$ cat config.mk
export PLATFORM = ihp-sg13g2
export DESIGN_NAME = hazard_ctrl
export DESIGN_NICKNAME = d
export VERILOG_FILES = /design/src/rtl/hazard_ctrl.sv
export SDC_FILE = /design/constraint.sdc
export NUM_CORES = 1
export LEC_CHECK = 0
export CORE_MARGIN = 20
export CORE_UTILIZATION = 42
export DETAILED_ROUTE_END_ITERATION = 8
export DONT_BUFFER_PORTS = 1
export PLACE_DENSITY_LB_ADDON = 0.05
export SLEW_MARGIN = 20
export SYNTH_ARGS = -nofsm -noshare
export SYNTH_HDL_FRONTEND = slang
export SYNTH_SLANG_ARGS = --single-unit
$ cat constraint.sdc
create_clock -name clk -period 1 [get_ports clk]
set_input_delay 0 -clock clk [delete_from_list [all_inputs] [get_ports clk]]
set_output_delay 0 -clock clk [all_outputs]
set_load 0.02 [all_outputs]
$ cat src/rtl/hazard_ctrl.sv
// hazard_ctrl: in-flight writer scoreboard producing forwarding selects,
// load-use stalls and branch flushes for the register-stage boundary.
module hazard_ctrl #(
    parameter int ADDR_W         = 5,
    parameter int DEPTH          = 3,
    parameter int LOAD_STAGE     = 2,
    parameter int FLUSH_CYCLES   = 2,
    parameter bit HARDWIRED_ZERO = 1'b0,
    parameter int STALL_CNT_W    = 16
) (
    input  logic                       clk,
    input  logic                       rst,
    input  logic                       issue_valid,
    input  logic                       src_a_en,
    input  logic [ADDR_W-1:0]          src_a_addr,
    input  logic                       src_b_en,
    input  logic [ADDR_W-1:0]          src_b_addr,
    input  logic                       dst_en,
    input  logic [ADDR_W-1:0]          dst_addr,
    input  logic                       dst_is_load,
    input  logic                       branch_taken,
    output logic                       stall,
    output logic                       flush,
    output logic [$clog2(DEPTH+1)-1:0] fwd_a_sel,
    output logic [$clog2(DEPTH+1)-1:0] fwd_b_sel,
    output logic [$clog2(DEPTH+1)-1:0] inflight_count,
    output logic [STALL_CNT_W-1:0]     stall_count
);

    localparam int SEL_W = $clog2(DEPTH + 1);
    localparam int FC_W  = $clog2(FLUSH_CYCLES + 1);
    localparam logic [FC_W-1:0] FLUSH_RELOAD = FC_W'(FLUSH_CYCLES - 1);

    // Index 0 holds slot 1 (youngest), index DEPTH-1 holds slot DEPTH.
    logic [DEPTH-1:0]       valid_reg;
    logic [DEPTH-1:0]       load_reg;
    logic [ADDR_W-1:0]      addr_reg [DEPTH];
    logic [FC_W-1:0]        flush_cnt_reg;
    logic [STALL_CNT_W-1:0] stall_cnt_reg;

    logic [DEPTH-1:0] hit_a;
    logic [DEPTH-1:0] hit_b;
    logic [SEL_W-1:0] sel_a;
    logic [SEL_W-1:0] sel_b;
    logic             haz_a;
    logic             haz_b;
    logic             zero_a;
    logic             zero_b;
    logic             zero_dst;
    logic             insert;

    // Register 0 exemption only applies when the zero register is hardwired.
    assign zero_a   = HARDWIRED_ZERO && (src_a_addr == '0);
    assign zero_b   = HARDWIRED_ZERO && (src_b_addr == '0);
    assign zero_dst = HARDWIRED_ZERO && (dst_addr == '0);

    genvar gi;
    generate
        for (gi = 0; gi < DEPTH; gi = gi + 1) begin : g_hit
            assign hit_a[gi] = valid_reg[gi] && (addr_reg[gi] == src_a_addr);
            assign hit_b[gi] = valid_reg[gi] && (addr_reg[gi] == src_b_addr);
        end
    endgenerate

    // Returns {hazard, sel} for the youngest matching slot. Walking from the
    // oldest slot to the youngest lets the youngest match win.
    function automatic logic [SEL_W:0] resolve(input logic [DEPTH-1:0] hit,
                                               input logic [DEPTH-1:0] is_load);
        logic [SEL_W:0] res;
        res = '0;
        for (int i = DEPTH - 1; i >= 0; i--) begin
            if (hit[i]) begin
                if (is_load[i] && ((i + 1) < LOAD_STAGE))
                    res = {1'b1, {SEL_W{1'b0}}};
                else
                    res = {1'b0, SEL_W'(i + 1)};
            end
        end
        return res;
    endfunction

    // Operand resolution, masked by enable, zero exemption and reset.
    always_comb begin
        {haz_a, sel_a} = resolve(hit_a, load_reg);
        {haz_b, sel_b} = resolve(hit_b, load_reg);
        if (rst || !src_a_en || zero_a) begin
            haz_a = 1'b0;
            sel_a = '0;
        end
        if (rst || !src_b_en || zero_b) begin
            haz_b = 1'b0;
            sel_b = '0;
        end
    end

    assign flush     = !rst && (branch_taken || (flush_cnt_reg != '0));
    assign stall     = !rst && issue_valid && !flush && (haz_a || haz_b);
    assign insert    = issue_valid && dst_en && !stall && !flush && !zero_dst;
    assign fwd_a_sel = sel_a;
    assign fwd_b_sel = sel_b;

    // Slot valid/kind bits: shift every cycle, new writer (or bubble) into slot 1.
    always_ff @(posedge clk) begin
        if (rst) begin
            valid_reg <= '0;
            load_reg  <= '0;
        end else begin
            for (int i = DEPTH - 1; i > 0; i--) begin
                valid_reg[i] <= valid_reg[i-1];
                load_reg[i]  <= load_reg[i-1];
            end
            valid_reg[0] <= insert;
            load_reg[0]  <= dst_is_load;
        end
    end

    // Slot addresses carry no reset; they are qualified by valid_reg.
    always_ff @(posedge clk) begin
        for (int i = DEPTH - 1; i > 0; i--)
            addr_reg[i] <= addr_reg[i-1];
        addr_reg[0] <= dst_addr;
    end

    // Flush extension counter; a new taken branch reloads it.
    always_ff @(posedge clk) begin
        if (rst)
            flush_cnt_reg <= '0;
        else if (branch_taken)
            flush_cnt_reg <= FLUSH_RELOAD;
        else if (flush_cnt_reg != '0)
            flush_cnt_reg <= flush_cnt_reg - FC_W'(1);
    end

    // Saturating count of stalled cycles.
    always_ff @(posedge clk) begin
        if (rst)
            stall_cnt_reg <= '0;
        else if (stall && (stall_cnt_reg != '1))
            stall_cnt_reg <= stall_cnt_reg + STALL_CNT_W'(1);
    end

    // Number of occupied scoreboard slots.
    always_comb begin
        inflight_count = '0;
        for (int i = 0; i < DEPTH; i++)
            inflight_count = inflight_count + SEL_W'(valid_reg[i]);
    end

    assign stall_count = stall_cnt_reg;

endmodule

$ cat ihp-sg13g2_excerpts/config.mk
# Excerpt of ihp-sg13g2/config.mk
# A value set with ?= is a default, which the design's own settings replace.
export DONT_USE_CELLS += \
sg13g2_lgcp_1 \
sg13g2_sighold \
sg13g2_slgcp_1 \
sg13g2_dfrbp_2
export IO_PLACER_V ?= Metal2
export IO_PLACER_H ?= Metal3
export CORE_MARGIN ?= 17.5
export PLACE_DENSITY ?= 0.65
export MIN_ROUTING_LAYER    ?= Metal2
export MAX_ROUTING_LAYER    ?= Metal5
$ cat ihp-sg13g2_excerpts/tech.lef
# Excerpt of ihp-sg13g2/lef/sg13g2_tech.lef
LAYER Metal1
  TYPE ROUTING ;
  DIRECTION HORIZONTAL ;
  PITCH 0.42 ;
  WIDTH 0.16 ;
END Metal1
LAYER Metal2
  TYPE ROUTING ;
  DIRECTION VERTICAL ;
  PITCH 0.48 ;
  WIDTH 0.20 ;
END Metal2
LAYER Metal3
  TYPE ROUTING ;
  DIRECTION HORIZONTAL ;
  PITCH 0.42 ;
  WIDTH 0.20 ;
END Metal3
LAYER Metal4
  TYPE ROUTING ;
  DIRECTION VERTICAL ;
  PITCH 0.48 ;
  WIDTH 0.20 ;
END Metal4
LAYER Metal5
  TYPE ROUTING ;
  DIRECTION HORIZONTAL ;
  PITCH 0.42 ;
  WIDTH 0.20 ;
END Metal5
# Excerpt of ihp-sg13g2/lef/sg13g2_stdcell.lef
SITE CoreSite
  CLASS CORE ;
  SIZE 0.48 BY 3.78 ;
END CoreSite
$ cat ihp-sg13g2_excerpts/setRC.tcl
# Excerpt of ihp-sg13g2/setRC.tcl
# kohm/um and pF/um, for estimates until the routed wires are extracted.
set_layer_rc -layer Metal2 -resistance 2.53519E-03 -capacitance 1.69121E-04
set_layer_rc -layer Metal3 -resistance 1.54329E-03 -capacitance 1.82832E-04
set_layer_rc -layer Metal4 -resistance 6.31424E-04 -capacitance 1.66454E-04
set_layer_rc -layer Metal5 -resistance 6.84051E-04 -capacitance 8.57431E-05
set_wire_rc -signal -resistance 2.07259E-03 -capacitance 1.73072E-04
set_wire_rc -clock -resistance 2.48603E-03 -capacitance 1.44812E-04
$ cat ihp-sg13g2_excerpts/cells.lib
/* An excerpt, not the whole library; the values are those that the flow read. It holds, for a
   selection of cell families, the type with the most total area after synthesis. Some cells of the
   worst setup path after layout are included. Delay tables are given for some arcs of that path,
   cut to the rows and columns near its slews and loads. Of an arc's conditions, only those that set
   its delay on the path are kept. Everything else is left out. */
/* ihp-sg13g2/lib/sg13g2_stdcell_typ_1p20V_25C.lib */
library (sg13g2_stdcell_typ_1p20V_25C) {
  delay_model : table_lookup;
  capacitive_load_unit (1,pf);
  leakage_power_unit : "1pW";
  time_unit : "1ns";
  voltage_unit : "1V";
  nom_temperature : 25;
  nom_voltage : 1.2;
  operating_conditions (sg13g2_stdcell_typ_1p20V_25C) {
    process : 1;
    temperature : 25;
    voltage : 1.2;
  }
  lu_table_template (TIMING_DELAY_7x7ds1) {
    variable_1 : input_net_transition;
    variable_2 : total_output_net_capacitance;
  }
  cell (sg13g2_a22oi_1) {
    area : 10.8486;
    pin (Y) {
      direction : "output";
      function : "!((A1*A2)+(B1*B2))";
      timing () {
        related_pin : "A1";
        timing_sense : negative_unate;
        timing_type : combinational;
        when : "(A2 * B1)";
        cell_fall (TIMING_DELAY_7x7ds1) {
          index_1 ("0.0186, 0.0966, 0.174, 0.3294");
          index_2 ("0.001, 0.0234, 0.039");
          values ( \
            "0.0444888, 0.13967, 0.203851", \
            "0.0760862, 0.181709, 0.246306", \
            "0.0964667, 0.219119, 0.286968", \
            "0.125164, 0.278817, 0.357611" \
          );
        }
      }
    }
    pin (A1) {
      direction : "input";
      capacitance : 0.00310361;
    }
    pin (A2) {
      direction : "input";
      capacitance : 0.00309569;
    }
    pin (B1) {
      direction : "input";
      capacitance : 0.00303787;
    }
    pin (B2) {
      direction : "input";
      capacitance : 0.00301539;
    }
  }
  cell (sg13g2_buf_8) {
    area : 23.5872;
    pin (X) {
      direction : "output";
      function : "A";
      timing () {
        related_pin : "A";
        timing_sense : positive_unate;
        timing_type : combinational;
        cell_fall (TIMING_DELAY_7x7ds1) {
          index_1 ("0.0186, 0.0966");
          index_2 ("0.001, 0.1872, 0.312");
          values ( \
            "0.0630408, 0.128584, 0.164302", \
            "0.100198, 0.166951, 0.202729" \
          );
        }
      }
    }
    pin (A) {
      direction : "input";
      capacitance : 0.00856578;
    }
  }
  cell (sg13g2_dfrbpq_1) {
    area : 48.9888;
    cell_leakage_power : 510.516;
    pin (Q) {
      direction : "output";
      function : "IQ";
    }
    pin (CLK) {
      direction : "input";
      capacitance : 0.00276968;
    }
    pin (D) {
      direction : "input";
      capacitance : 0.00141962;
    }
    pin (RESET_B) {
      direction : "input";
      capacitance : 0.00508666;
    }
    ff (IQ,IQN) {
      clear : "RESET_B'";
      clocked_on : "CLK";
      next_state : "D";
    }
  }
  cell (sg13g2_dfrbpq_2) {
    area : 50.8032;
    pin (Q) {
      direction : "output";
      function : "IQ";
      timing () {
        related_pin : "CLK";
        timing_sense : non_unate;
        timing_type : rising_edge;
        cell_fall (TIMING_DELAY_7x7ds1) {
          index_1 ("0.0186, 0.0966");
          index_2 ("0.001, 0.0468, 0.078");
          values ( \
            "0.166796, 0.229169, 0.264228", \
            "0.204373, 0.266674, 0.301771" \
          );
        }
      }
    }
    pin (CLK) {
      direction : "input";
      capacitance : 0.00277906;
    }
    pin (D) {
      direction : "input";
      capacitance : 0.00142328;
    }
    pin (RESET_B) {
      direction : "input";
      capacitance : 0.00513072;
    }
    ff (IQ,IQN) {
      clear : "RESET_B'";
      clocked_on : "CLK";
      next_state : "D";
    }
  }
  cell (sg13g2_mux2_1) {
    area : 18.144;
    cell_leakage_power : 246.339;
    pin (X) {
      direction : "output";
      function : "(!S*A0)+(S*A1)";
    }
    pin (A0) {
      direction : "input";
      capacitance : 0.00278055;
    }
    pin (A1) {
      direction : "input";
      capacitance : 0.00288461;
    }
    pin (S) {
      direction : "input";
      capacitance : 0.00505031;
    }
  }
  cell (sg13g2_nor2b_1) {
    area : 9.072;
    cell_leakage_power : 130.258;
    pin (Y) {
      direction : "output";
      function : "!(A+!B_N)";
    }
    pin (A) {
      direction : "input";
      capacitance : 0.00292348;
    }
    pin (B_N) {
      direction : "input";
      capacitance : 0.00226593;
    }
  }
  cell (sg13g2_nor4_2) {
    area : 21.7728;
    pin (Y) {
      direction : "output";
      function : "!(A+B+C+D)";
      timing () {
        related_pin : "A";
        timing_sense : negative_unate;
        timing_type : combinational;
        cell_rise (TIMING_DELAY_7x7ds1) {
          index_1 ("0.0186, 0.0966");
          index_2 ("0.001, 0.0468");
          values ( \
            "0.111204, 0.386114", \
            "0.13666, 0.41212" \
          );
        }
      }
    }
    pin (A) {
      direction : "input";
      capacitance : 0.00575888;
    }
    pin (B) {
      direction : "input";
      capacitance : 0.00571716;
    }
    pin (C) {
      direction : "input";
      capacitance : 0.00567206;
    }
    pin (D) {
      direction : "input";
      capacitance : 0.00553397;
    }
  }
  cell (sg13g2_or3_1) {
    area : 12.7008;
    pin (X) {
      direction : "output";
      function : "(A+B+C)";
      timing () {
        related_pin : "A";
        timing_sense : positive_unate;
        timing_type : combinational;
        cell_fall (TIMING_DELAY_7x7ds1) {
          index_1 ("0.0186, 0.0966");
          index_2 ("0.001, 0.0234");
          values ( \
            "0.132965, 0.207909", \
            "0.159973, 0.235072" \
          );
        }
      }
    }
    pin (A) {
      direction : "input";
      capacitance : 0.00259423;
    }
    pin (B) {
      direction : "input";
      capacitance : 0.00252763;
    }
    pin (C) {
      direction : "input";
      capacitance : 0.00240308;
    }
  }
  cell (sg13g2_xor2_1) {
    area : 14.5152;
    cell_leakage_power : 184.817;
    pin (X) {
      direction : "output";
      function : "(A^B)";
      timing () {
        related_pin : "B";
        timing_sense : positive_unate;
        timing_type : combinational;
        when : "!A";
        cell_fall (TIMING_DELAY_7x7ds1) {
          index_1 ("0.0186, 0.0966, 0.174");
          index_2 ("0.001, 0.0234");
          values ( \
            "0.0809645, 0.141876", \
            "0.112178, 0.174534", \
            "0.133433, 0.197358" \
          );
        }
      }
    }
    pin (A) {
      direction : "input";
      capacitance : 0.00574527;
    }
    pin (B) {
      direction : "input";
      capacitance : 0.00513561;
    }
  }
}
The excerpt's cells in the synthesized netlist
Cells by type: dfrbpq_1 (count 37, total area 1812.6 um^2); xor2_1 (count 24, total area 348.4 um^2); mux2_1 (count 9, total area 163.3 um^2); nor2b_1 (count 13, total area 117.9 um^2); nor4_2 (count 3, total area 65.3 um^2); or3_1 (count 4, total area 50.8 um^2); buf_8 (count 1, total area 23.6 um^2); a22oi_1 (count 1, total area 10.8 um^2); types not in the excerpt (24) (count 118, total area 1172.1 um^2); total (count 210, total area 3764.8 um^2).

Slew, load and delay along the final worst setup path
Extracted parasitics: loads include the wires, and delays are computed at the effective capacitance, not at the whole load.

Path type: register -> register. Clock arrival at the launching flip-flop: 0.2275 ns.

Arcs: dfrbpq_2 (arc CLK->Q, transitions rise->fall, wire delay to the input 0.0000 ns, slew at the input 0.0420 ns, load capacitance 0.0193 pF, cell delay 0.2028 ns); xor2_1 (arc B->X, transitions fall->fall, wire delay to the input 0.0003 ns, slew at the input 0.0423 ns, load capacitance 0.0077 pF, cell delay 0.1087 ns); nor4_2 (arc A->Y, transitions fall->rise, wire delay to the input 0.0001 ns, slew at the input 0.0670 ns, load capacitance 0.0075 pF, cell delay 0.1659 ns); a22oi_1 (arc A1->Y, transitions rise->fall, wire delay to the input 0.0001 ns, slew at the input 0.1259 ns, load capacitance 0.0090 pF, cell delay 0.1238 ns); buf_2 (arc A->X, transitions fall->fall, wire delay to the input 0.0001 ns, slew at the input 0.0900 ns, load capacitance 0.0135 pF, cell delay 0.1113 ns); buf_8 (arc A->X, transitions fall->fall, wire delay to the input 0.0002 ns, slew at the input 0.0346 ns, load capacitance 0.0171 pF, cell delay 0.0763 ns); buf_1 (arc A->X, transitions fall->fall, wire delay to the input 0.0001 ns, slew at the input 0.0223 ns, load capacitance 0.0106 pF, cell delay 0.0779 ns); buf_8 (arc A->X, transitions fall->fall, wire delay to the input 0.0001 ns, slew at the input 0.0415 ns, load capacitance 0.0098 pF, cell delay 0.0771 ns); or3_1 (arc A->X, transitions fall->fall, wire delay to the input 0.0001 ns, slew at the input 0.0201 ns, load capacitance 0.0076 pF, cell delay 0.1555 ns); a21oi_2 (arc A2->Y, transitions fall->rise, wire delay to the input 0.0001 ns, slew at the input 0.0473 ns, load capacitance 0.0041 pF, cell delay 0.0705 ns).

Data arrival time: 1.3984 ns. Data required time: 1.1088 ns. Path slack: -0.2896 ns.

==> flow_summary.yaml <==
status:
  run_status: "complete, but fails checks"
  failed_checks: "hold timing, setup timing"
routing:
  route.antenna.remaining_nets: 0
  wl_per_cell_um: 22.5
  avgViaCountPerCell: 5.09
  drt_pass_1_iters: 4
  num_vias: 1742
  drc_markers: 0
  routed_wire_length_mm: 7.69
  drtIter0Drc: 56
layout:
  total_nets_final: 360
  postLayoutCellArea_sq_um: 5180
  final_layout_size_suffix_gt1_share_pct: 19.9
  largest_register_ffs: 16
  layout_area_overhead_pct: 37.6
  antenna-diode-count: 0
clock_network:
  cts_htree_levels: 3
  clock_tree.root_cell: "sg13g2_buf_4"
  tritoncts_clock_tree: "built"
  cts-root-to-sink-buffers: 2
  cts_hold_buf: 15
  path_clk_slew_ns: 0.04
  worstSkewPairLatency_ns: 0.23
  cts_buffers: 9
  clkSinkCount: 37
floorplan:
  die_height_um: 135
  die_area_sq_um: 18100
  io-pin-count: 47
  rows: 24
  floorplan.die.width_um: 135
  core_region_area_sq_um: 8530
  initial_utilization_pct: 44.1
  tap_cells: 0
timing:
  timing.hold.ws_ns: -0.176
  final_count_of_hold_timing_violations: 13
  finalWorstSetupSlack_ns: -0.290
  fmax_mhz: 775
  grt_setup_unrepaired: "yes"
  worst_pin_slew_ns: 0.225
  setup-violations-final: 22
  slew_headroom_pct: 91.0
  post-route-period-util_pct: 129
  finalCriticalPeriod_ns: 1.29
  drv_fanout: 0
  drv_slew: 0
  finalClockSkew_ns: 0.00663
placement:
  gp_routability_congestion: 0.482
  detailed_place_hpwl_mm: 5.54
  dpl_cell_area_sq_um: 4440
  place.port_buffers: 0
grt:
  grt_pass1_vias: 1870
  grt-ovfl-total: 0
  initial_antenna_violation_count: 0
  grt_start_max_net_pins: 30
  grt.total_usage_pct: 5.98
  grt_first_pass_wirelength_mm: 11.5
pwr:
  comb_power_share_pct: 5.8
  pwr-share-seq_pct: 68.5
  power_frac_clock_pct: 25.7
  p_per_area_nw_per_um2: 575
  vdd_drop_max_uv: 5560
  power_switching_share_pct: 16.1
  power.leakage_nw: 234
  p_switching_w: 0.000481
  internal_power_w: 0.00250
worst_setup_path:
  worstPathRequired_ns: 1.11
  setup.worst_path.class: "register to register"
  critical_path_peak_fanout: 3
  critical_path.startpoint_type: "register"
  critical_path.endpoint_type: "register"
  crit_arrival_ns: 1.40
logic_synthesis:
  yosys_register_bits: 37
  synth_warnings: 2
  syn-mean-instance-area_sq_um: 17.9
  synth_top_cell_by_area: "sg13g2_dfrbpq_1"
  proportion_of_synthesized_chip_area_in_sequential_cells_pct: 48.1
  syn_area_sq_um: 3760
  ys_types: 32
  dominantRegCellSynth: "sg13g2_dfrbpq_1"
  synth_top_cells_by_area: "sg13g2_dfrbpq_1 (48%), sg13g2_xor2_1 (9.3%), sg13g2_mux2_1 (4.3%)"
  synth.top_cell.area_share_pct: 48.1
  synthCells: 210
min_path:
  min-delay-path-class: "input pin to register"
job:
  cap_violations: 0
## synthesized netlist by cell type, types with 5 or more instances
cell type	count
sg13g2_nand4_1	9
sg13g2_inv_1	8
sg13g2_nor3_2	7
sg13g2_xnor2_1	8
sg13g2_xor2_1	24
sg13g2_nand3_1	11
sg13g2_nand2_1	8
sg13g2_a21oi_1	11
sg13g2_mux2_1	9
sg13g2_o21ai_1	7
sg13g2_dfrbpq_1	37
sg13g2_nor3_1	6
sg13g2_nor2_1	14
sg13g2_and3_1	5
sg13g2_nor2b_1	13
## power by group through the flow
| stage | clock [W] | combinational, W | sequential, W |
|---|---|---|---|
| final | 0.000767 | 0.000172 | 0.00204 |
| after global routing | 0.000858 | 0.000187 | 0.00204 |
| after CTS | 0.000795 | 0.000160 | 0.00204 |
| after detailed placement | 0 | 0.000125 | 0.00206 |
| after global placement | 0 | 0.000125 | 0.00206 |
| after floorplan | 0 | 0.000108 | 0.00206 |
## through the flow
stage | TNS (ns) | total power [W] | std cells | worst slack (ns) | util, %
2_1_floorplan | -0.974 | 0.00216 | 246 | -0.0910 | -
3_3_place_gp | -2.76 | 0.00219 | 299 | -0.211 | 52.1
3_5_place_dp | -3.04 | 0.00219 | 299 | -0.235 | 52.1
4_1_cts | -4.64 | 0.00299 | 338 | -0.272 | 59.7
5_1_grt | -6.01 | 0.00309 | 342 | -0.353 | 60.7
6_report | -4.39 | 0.00298 | 342 | -0.290 | 60.7
## cells in the final DEF, fill, tap and decap left out, types with 11 or more instances in the layout
master / netlist / routed
sg13g2_buf_1: 3 / 60
sg13g2_buf_4: 2 / 11
sg13g2_dfrbpq_1: 37 / 24
sg13g2_dfrbpq_2: 0 / 13
sg13g2_dlygate4sd3_1: 0 / 15
sg13g2_inv_1: 8 / 11
sg13g2_nand3_1: 11 / 11
sg13g2_nor2_1: 14 / 14
sg13g2_nor2b_1: 13 / 11
sg13g2_nor3_2: 7 / 12
sg13g2_tiehi: 1 / 37
sg13g2_xor2_1: 24 / 24
## cell families (layout without fill, tap and decap cells)
kind of cell,after synthesis,in the layout,share of synthesized area (%)
flops,37,37,48.1
simple gates,98,98,27.2
mux,9,9,4.34
xor+xnor,32,32,12.3
compound gates,19,19,4.63
buf+inv,14,110,3.13
other cells,1,37,0.193
## area by class of cell
type,instances,area (sq um)
tie,37,269
inverter,8,43.5
multi-input combinational,158,1940
timing repair buffer,86,914
clock buffer,13,160
clock inverter,3,16.3
sequential,37,1840
fill,476,3350
## worst paths after layout
path / startpoint / endpoint / slack [ns] / cells after the start
max: addr_reg[0][3] / stall_count[13] / -0.29 / 9
min reg2reg: addr_reg[0][4] / addr_reg[0][9] / 0.23 / 0
max reg2reg: addr_reg[0][3] / stall_count[13] / -0.29 / 9
min: rst / stall_count[4] / -0.18 / 1
## routing by layer
| metal | track usage (%) | up-vias | wire, um |
|---|---|---|---|
| Metal1 | - | 982 | - |
| Metal2 | 15.2 | 747 | 4320 |
| Metal3 | 9.42 | 13 | 3320 |
| Metal4 | 0 | 0 | 47 |
| Metal5 | 0 | - | 0 |
## worst max-delay path: stages, from the launching register on
cell and delay (ns):
sg13g2_dfrbpq_2 0.20, sg13g2_xor2_1 0.11, sg13g2_nor4_2 0.17, sg13g2_a22oi_1 0.12
sg13g2_buf_2 0.11, sg13g2_buf_8 0.08, sg13g2_buf_1 0.08, sg13g2_buf_8 0.08
sg13g2_or3_1 0.16, sg13g2_a21oi_2 0.07
## timing repair
item,CTS,global route
resized for setup,24,8
pin swaps,16,10
hold endpoints to repair,27,13
setup buffers,11,4
endpoints found under the setup margin,22,23
(Power assumes the default switching activity.)
